**config.mk**
```make
export PLATFORM = asap7
export DESIGN_NAME = req_arbiter_4
export DESIGN_NICKNAME = d
export VERILOG_FILES = /design/src/rtl/req_arbiter_4.sv
export SDC_FILE = /design/constraint.sdc
export NUM_CORES = 1
export LEC_CHECK = 0
export ABC_CLOCK_PERIOD_IN_PS = 520
export BUFFER_PORTS_ARGS = -buffer_cell BUFx3_ASAP7_75t_R
export CAP_MARGIN = 20
export CORE_MARGIN = 1.5
export CORE_UTILIZATION = 58
export CORNER = WC
export CTS_CLUSTER_SIZE = 16
export DETAILED_ROUTE_END_ITERATION = 12
export PLACE_DENSITY = 0.81
export SYNTH_ARGS = -nofsm -noshare
export SYNTH_HDL_FRONTEND = slang
export SYNTH_SLANG_ARGS = --single-unit
```
**constraint.sdc**
```tcl
# times in ps, capacitances in fF
create_clock -name clk -period 520 [get_ports clk]
set_input_delay 52 -clock clk [delete_from_list [all_inputs] [get_ports clk]]
set_output_delay 52 -clock clk [all_outputs]
set_load 10 [all_outputs]
```
**src/rtl/req_arbiter_4.sv**
```systemverilog
// Four-requester arbiter with run-time fixed-priority / round-robin selection.
// A hold-limit counter forces rotation when an owner keeps the grant with competitors pending.
module req_arbiter_4 #(
    parameter int unsigned MAX_HOLD = 8,
    parameter int unsigned CNT_W    = 4
) (
    input  logic       clk,
    input  logic       rst,
    input  logic [3:0] req,
    input  logic       rr_en,
    output logic [3:0] gnt,
    output logic [1:0] gnt_id,
    output logic       gnt_valid,
    output logic       preempt
);

    localparam logic [0:0] IDLE = 1'b0;
    localparam logic [0:0] BUSY = 1'b1;

    localparam logic [CNT_W-1:0] HOLD_LAST = CNT_W'(MAX_HOLD - 1);

    logic [0:0]       state_q, state_d;
    logic [3:0]       gnt_q, gnt_d;
    logic [1:0]       gnt_id_q, gnt_id_d;
    logic             gnt_valid_q, gnt_valid_d;
    logic             preempt_q, preempt_d;
    logic [CNT_W-1:0] hold_cnt_q, hold_cnt_d;
    logic [1:0]       last_q, last_d;

    logic [3:0] others;
    logic [1:0] win_any;
    logic [1:0] win_oth;
    logic       owner_req;

    // Fixed priority: highest index wins. Round-robin: first set bit at last+1, last+2, ...
    function automatic logic [1:0] pick(input logic [3:0] c, input logic rr,
                                        input logic [1:0] last);
        logic [1:0] w;
        logic [1:0] idx;
        w = 2'd0;
        if (!rr) begin
            for (int i = 0; i < 4; i++) begin
                if (c[i]) w = 2'(i);
            end
        end else begin
            for (int k = 3; k >= 0; k--) begin
                idx = last + 2'(k) + 2'd1;
                if (c[idx]) w = idx;
            end
        end
        return w;
    endfunction

    assign others    = req & ~gnt_q;
    assign owner_req = |(req & gnt_q);
    assign win_any   = pick(req, rr_en, last_q);
    assign win_oth   = pick(others, rr_en, last_q);

    always_comb begin
        state_d     = state_q;
        gnt_d       = gnt_q;
        gnt_id_d    = gnt_id_q;
        gnt_valid_d = gnt_valid_q;
        preempt_d   = 1'b0;
        hold_cnt_d  = hold_cnt_q;
        last_d      = last_q;

        unique case (state_q)
            IDLE: begin
                if (|req) begin
                    state_d     = BUSY;
                    gnt_d       = 4'b0001 << win_any;
                    gnt_id_d    = win_any;
                    gnt_valid_d = 1'b1;
                    hold_cnt_d  = '0;
                    last_d      = win_any;
                end
            end
            BUSY: begin
                if (owner_req && (hold_cnt_q < HOLD_LAST)) begin
                    hold_cnt_d = hold_cnt_q + 1'b1;
                end else if (owner_req && !(|others)) begin
                    // Uncontested owner: counter saturates, grant kept indefinitely.
                    hold_cnt_d = hold_cnt_q;
                end else if (|others) begin
                    gnt_d       = 4'b0001 << win_oth;
                    gnt_id_d    = win_oth;
                    gnt_valid_d = 1'b1;
                    hold_cnt_d  = '0;
                    last_d      = win_oth;
                    preempt_d   = owner_req;
                end else begin
                    state_d     = IDLE;
                    gnt_d       = 4'b0000;
                    gnt_id_d    = 2'd0;
                    gnt_valid_d = 1'b0;
                    hold_cnt_d  = '0;
                end
            end
            default: begin
                state_d     = IDLE;
                gnt_d       = 4'b0000;
                gnt_id_d    = 2'd0;
                gnt_valid_d = 1'b0;
                hold_cnt_d  = '0;
            end
        endcase
    end

    always_ff @(posedge clk or posedge rst) begin
        if (rst) begin
            state_q     <= IDLE;
            gnt_q       <= 4'b0000;
            gnt_id_q    <= 2'd0;
            gnt_valid_q <= 1'b0;
            preempt_q   <= 1'b0;
            hold_cnt_q  <= '0;
            last_q      <= 2'd3;
        end else begin
            state_q     <= state_d;
            gnt_q       <= gnt_d;
            gnt_id_q    <= gnt_id_d;
            gnt_valid_q <= gnt_valid_d;
            preempt_q   <= preempt_d;
            hold_cnt_q  <= hold_cnt_d;
            last_q      <= last_d;
        end
    end

    assign gnt       = gnt_q;
    assign gnt_id    = gnt_id_q;
    assign gnt_valid = gnt_valid_q;
    assign preempt   = preempt_q;

endmodule

```
==> out/qor.yml, run 1 <==
final_layout:
  post-route-util: 0.7168
  num_antenna_cells: 0
  layout_common_cells: "INVx1 (19), DFFASRHQNx1 (14), TIEHIx1 (14), BUFx3 (14), AO21x1 (12)"
  nFillCells: 152
  nNetsFinal: 171
  synthToLayoutAreaGrowth_pct: 15.62
  mostFrequentLayoutCell: "INVx1"
  drive_above_1_share: 0.3006
place:
  gp_congestion: 0.5374
  port_buffers: 14
  hpwl_um: 284.6
  pre_cts_ws_ps: 25.76
floorplan:
  dieWidth_um: 8.441
  io_pins: 15
  rows: 19
  dieArea_um2: 71.25
  core_um2: 27.70
  initial_core_util: 0.6200
  die_h_um: 8.441
logic_synthesis:
  ys_seq_elements: 14
  synth_area_leaders: "DFFASRHQNx1 (31%), AO21x1 (6.1%), AND3x1 (5.6%)"
  netlist_area_um2: 17.18
  syn_area_per_cell_um2: 0.1263
  async_reset_ff_frac: 1.000
  synth_top_area_cell: "DFFASRHQNx1"
  ys_types: 33
  synth_cells: 136
  synth_top_area_share: 0.3090
  synthFlopType: "DFFASRHQNx1"
  yosys_warnings: 1
  seq_area_frac_synth: 0.3090
global_routing:
  grt_pass1_wl_um: 600
  grt_pass1_vias: 1336
  grt_usage: 0.06549
  grt_start_max_net_pins: 15
  overflow: 0
worst_setup_path:
  cp.required_ps: 559
  end_kind: "register"
  path_class: "register to register"
  critPathArrivalTime_ps: 537
  crit_path_max_fanout: 7
  critPathMostFrequentCell: "AND4x2"
  startpoint_type: "register"
  reg2regPathDepth: 6
  cp_slowest_cell: "DFFASRHQNx1"
  slowest_delay_ps: 130
  path_cells: "NAND2x2 > AND4x2 > AND4x2 > AO21x1 > BUFx2 > AO221x1"
sta:
  finalCritPeriodShare: 0.9594
  fin_worst_skew_ps: 5.765
  min_period_ps: 498.9
  layout_setup_ws_ps: 21.12
  clock.fmax_mhz: 2004
  tightest_slew_ps: 190.2
  maxSlewViolCount: 0
  setup_violations: 0
  hold_violations: 0
  slew_headroom: 0.4057
  rsz0062_at_grt: "no"
  tns_ps: 0
  hold_ws_ps: 23.02
power_and_ir_drop:
  irDropWorstVdd_uv: 6139
  p_clk_frac: 0.084
  power_frac_seq: 0.252
  powerDensity_nw_per_um2: 10840
  p_leak_nw: 181.0
  p_sw_frac: 0.4855
  internal-power_mw: 0.1106
  power_frac_comb: 0.664
  switchingPower_mw: 0.1045
outcome:
  status: "completed"
clock_network:
  postCtsSetupBuffers: 0
  cts_max_level: 1
  clk_pin_slew_ps: 42
  clockBufferDepth: 2
  cts_root_buf: "BUFx2"
  cts_resized: 0
  numCtsBuffers: 3
  clock_sinks: 14
  insertion_delay_ps: 65
  cts_tree: "done"
  hold_buffers: 0
route:
  num_vias: 1463
  drt_wl_total_um: 361
  drtIter0Drc: 39
  vias_per_cell: 7.279
  ant_nets: 0
  wl_m2_um: 118
  dr.pass1.iters: 4
  m4WireLength_um: 58
  drc: 0
  wire_per_inst_um: 1.796
  m3_length_um: 176
worst_hold_path:
  hp-class: "primary input to asynchronous set/reset pin"
run:
  maxCapViolations: 0
## synth_stat cells (all sizes together), types with 4 or more instances
cell / n
OA21: 7
DFFASRHQN: 14
OR4: 4
AND3: 11
AND2: 8
BUF: 7
AO221: 6
AOI22: 5
INV: 19
OR3: 4
AO21: 13
AND4: 5
NAND2: 10
## sequential cells by signal, summed over array words and instances, names as in the netlist
signal	cells
preempt	1
state_q	1
gnt_id	2
gnt_valid	1
gnt	4
hold_cnt_q	3
last_q	2
## routing by layer
layer  up-vias  GRT usage
M6           0          0
M7           -          0
M3         133     0.1275
M1         532          -
M5           2    0.01142
M4          10    0.03075
M2         786     0.1501
## cell type report
class                           count  area, um^2  share of cell area
Clock buffer                        4      0.3937             0.01982
Inverter                           19      0.8311             0.04185
Multi-Input combinational cell     95       10.16              0.5117
Sequential cell                    14       5.307              0.2673
Tap cell                           38       1.108             0.05580
Tie cell                           14      0.6124             0.03084
Timing Repair Buffer               17       1.443             0.07269
## power groups by stage
stage / Combinational, mW / Clock, mW / Sequential (mW)
2_1_floorplan: 0.123 / 0 / 0.0523
3_3_place_gp: 0.140 / 0 / 0.0544
3_5_place_dp: 0.141 / 0 / 0.0550
4_1_cts: 0.142 / 0.0182 / 0.0542
5_1_grt: 0.148 / 0.0191 / 0.0551
6_report: 0.143 / 0.0180 / 0.0543
## final timing paths
kind	from	to	slack, ps
max	gnt[3]	last_q[1]	21
min	rst	gnt_id[1]	23
max reg2reg	gnt[3]	last_q[1]	21
min reg2reg	gnt_id[0]	gnt_id[0]	87
max in group asynchronous	rst	last_q[1]	407
min in group clk	rr_en	gnt[1]	68
## cells by family (layout without fill, tap and decap cells)
| group | Yosys count | after routing | synth area share |
|---|---|---|---|
| and+or+nand+nor | 49 | 49 | 0.2716 |
| DFF | 14 | 14 | 0.3090 |
| AOI/OAI and AO/OA | 46 | 46 | 0.3200 |
| buffers and inverters | 26 | 40 | 0.09677 |
| other | 1 | 14 | 0.002547 |
## critical path, delay by kind of cell (launching register included)
| kind | cells | cell delay (ps) |
|---|---|---|
| buffers and inverters | 1 | 56 |
| AND/OR/NAND/NOR | 3 | 180 |
| flip-flops | 1 | 130 |
| AO/OA/AOI/OAI | 2 | 106 |
## metrics by stage
stage	area [um^2]	total power, mW	instances
floorplan	17.74	0.1756	149
global placement	19.46	0.1948	197
detailed placement	19.46	0.1965	197
CTS	19.86	0.2145	201
global route	19.86	0.2222	201
finish	19.86	0.2154	201
Note: power is estimated with default switching activity, not from simulation.
==> run 2, diff against run 1 <==
==> config.mk (replaced) <==
export PLATFORM = asap7
export DESIGN_NAME = req_arbiter_4
export DESIGN_NICKNAME = d
export VERILOG_FILES = /design/src/rtl/req_arbiter_4.sv
export SDC_FILE = /design/constraint.sdc
export NUM_CORES = 1
export LEC_CHECK = 0
export ABC_AREA = 1
export ABC_CLOCK_PERIOD_IN_PS = 520
export BUFFER_PORTS_ARGS = -buffer_cell BUFx4_ASAP7_75t_R
export CAP_MARGIN = 20
export CORE_MARGIN = 1.5
export CORE_UTILIZATION = 59
export CORNER = WC
export CTS_CLUSTER_SIZE = 16
export DETAILED_ROUTE_END_ITERATION = 12
export PLACE_DENSITY = 0.81
export RECOVER_POWER = 25
export SYNTH_ARGS = -nofsm -noshare
export SYNTH_HDL_FRONTEND = slang
export SYNTH_SLANG_ARGS = --single-unit
==> out/qor.yml, run 2 <==
outcome:
  status: "completed"
logic_synthesis:
  synth_compound_gate_area_share: 0.3076
  synth_common_cells: "AOI21x1 (25), INVx1 (24), NOR2x1 (19)"
  yosys_warnings: 1
  syn_area_per_cell_um2: 0.1171
  synth_area_leaders: "DFFASRHQNx1 (26%), AOI21x1 (14%), NOR2x1 (8.2%)"
  ys_seq_elements: 14
  synth_top_area_share: 0.2604
  synth-simple-area-share: 0.3140
  ys_types: 29
  synth_xor_area_frac: 0.007868
  yosysMostFrequentCell: "AOI21x1"
  synth_top_area_cell: "DFFASRHQNx1"
  async_reset_ff_frac: 1.000
  seq_area_frac_synth: 0.2604
  netlist_area_um2: 20.38
  synth-adder-area-share: 0
  synth_cells: 174
  synthFlopType: "DFFASRHQNx1"
  synth_comb_area_leader: "simple AND/OR/NAND/NOR gates"
power_and_ir_drop:
  p_sw_frac: 0.5485
  powerDensity_nw_per_um2: 12700
  p_leak_nw: 216.8
  power_frac_comb: 0.762
  irDropWorstVdd_uv: 8325
  p_clk_frac: 0.060
  internal-power_mw: 0.1353
  power_frac_seq: 0.177
  switchingPower_mw: 0.1646
final_layout:
  nNetsFinal: 212
  finalNonFillerCells: 246
  layout_common_cells: "AOI21x1 (25), INVx1 (24), NOR2x1 (19), NAND2x1 (15)"
  num_antenna_cells: 0
  synthToLayoutAreaGrowth_pct: 15.95
  drive_above_1_share: 0.3039
  mostFrequentLayoutCell: "AOI21x1"
  largest_register_ffs: 4
  finalInstanceArea_um2: 23.63
  nFillCells: 188
global_routing:
  grt_pass1_wl_um: 629
  overflow: 0
  grt_pass1_vias: 1416
  grt_usage: 0.06022
  grt_start_max_net_pins: 15
floorplan:
  dieWidth_um: 8.877
  io_pins: 15
  rows: 21
  dieArea_um2: 78.80
  die_h_um: 8.877
  core_um2: 33.07
  initial_core_util: 0.6164
clock_network:
  clockBufferDepth: 2
  cts_root_buf: "BUFx2"
  cts_tree: "done"
  cts_resized: 0
  cts_max_level: 1
  clock_sinks: 14
  clk_pin_slew_ps: 42
  postCtsSetupBuffers: 0
  numCtsBuffers: 3
  insertion_delay_ps: 63
  hold_buffers: 0
worst_setup_path:
  end_kind: "register"
  reg2regPathDepth: 7
  critPathArrivalTime_ps: 529
  slowest_delay_ps: 124
  cp_slowest_cell: "DFFASRHQNx1"
  critPathMostFrequentCell: "NAND2x2"
  startpoint_type: "register"
  cp.required_ps: 554
  path_class: "register to register"
  crit_path_max_fanout: 13
  path_cells: "NAND2x2 > AND4x2 > AND3x1 > NOR2x2 > NAND2x2 > NOR2x1 > OAI21x1"
route:
  dr.pass1.iters: 3
  drt_wl_total_um: 367
  wire_per_inst_um: 1.492
  ant_nets: 0
  vias_per_cell: 6.037
  num_vias: 1485
  drc: 0
  drtIter0Drc: 12
sta:
  hold_ws_ps: 40.76
  layout_setup_ws_ps: 25.26
  setup_violations: 0
  fin_worst_skew_ps: 5.250
  finalCritPeriodShare: 0.9514
  hold_violations: 0
  tightest_slew_ps: 196.4
  clock.fmax_mhz: 2021
  min_period_ps: 494.7
  tns_ps: 0
  maxSlewViolCount: 0
  slew_headroom: 0.3864
  rsz0062_at_grt: "no"
run:
  maxCapViolations: 0
place:
  hpwl_um: 319
  gp_congestion: 0.4884
  port_buffers: 14
  dp.cells: 242
  pre_cts_ws_ps: 29.13
  place_area_um2: 23.24
worst_hold_path:
  hp-class: "primary input to asynchronous set/reset pin"
[run 2: cell types whose count changed after synthesis, sizes merged, moves of 4 or more]
cell and change:
AND2 +7, AND3 -8, AO221 -6, AOI21 +23
AOI22 -5, INV +13, NAND2 +8, NOR2 +22
OA21 -4, OAI21 +7, OR4 -4
[run 2: final timing paths]
path                        endpoint       from  slack, ps
max                        last_q[1]     gnt[2]         25
min                        gnt_valid        rst         41
max reg2reg                last_q[1]     gnt[2]         25
min reg2reg                gnt_id[0]  gnt_id[0]        103
max in group asynchronous  last_q[0]        rst        386
min in group clk             state_q     req[0]         67
[run 2: cell type report]
type                       count  area (um^2)  share of cell area
multi-input combinational    122        12.83              0.5429
sequential                    14        5.307              0.2246
timing repair buffer          18        1.720             0.07279
inverter                      32        1.545             0.06539
tap                           42        1.225             0.05182
tie                           14       0.6124             0.02591
clock buffer                   4       0.3937             0.01666
[run 2: layer usage]
layer,part of all wire,wire (um),vias up,track usage
M2,0.35,130,786,0.1329
M7,0,0,-,0
M1,-,-,601,-
M5,0.030,11,0,0.01239
M4,0.079,29,16,0.01363
M6,0,0,0,0
M3,0.53,194,82,0.1308
[run 2: metrics by stage]
stage | utilization | total power, mW
2_1_floorplan | - | 0.2591
3_3_place_gp | 0.7028 | 0.2798
3_5_place_dp | 0.7028 | 0.2830
4_1_cts | 0.7147 | 0.3010
5_1_grt | 0.7147 | 0.3124
6_report | 0.7147 | 0.3001
[run 2: power by group through the flow]
stage	combinational (mW)	sequential, mW	clock (mW)
after detailed placement	0.229	0.0541	0
final	0.229	0.0533	0.0181
after global routing	0.239	0.0540	0.0191
after CTS	0.229	0.0533	0.0182
after global placement	0.226	0.0539	0
after floorplan	0.209	0.0506	0
[run 2: cell families (layout without fill, tap and decap cells)]
family,after synthesis,count (layout)
AND/OR/NAND/NOR,65,65
AO/OA/AOI/OAI,56,56
buffers and inverters,37,54
flip-flops,14,14
other,1,14
XOR/XNOR,1,1
[run 2: worst max-delay path, delay by kind of cell (launching register included)]
family,cells,cell delay (ps)
and+or+nand+nor,6,313
DFF,1,124
AOI/OAI and AO/OA,1,26
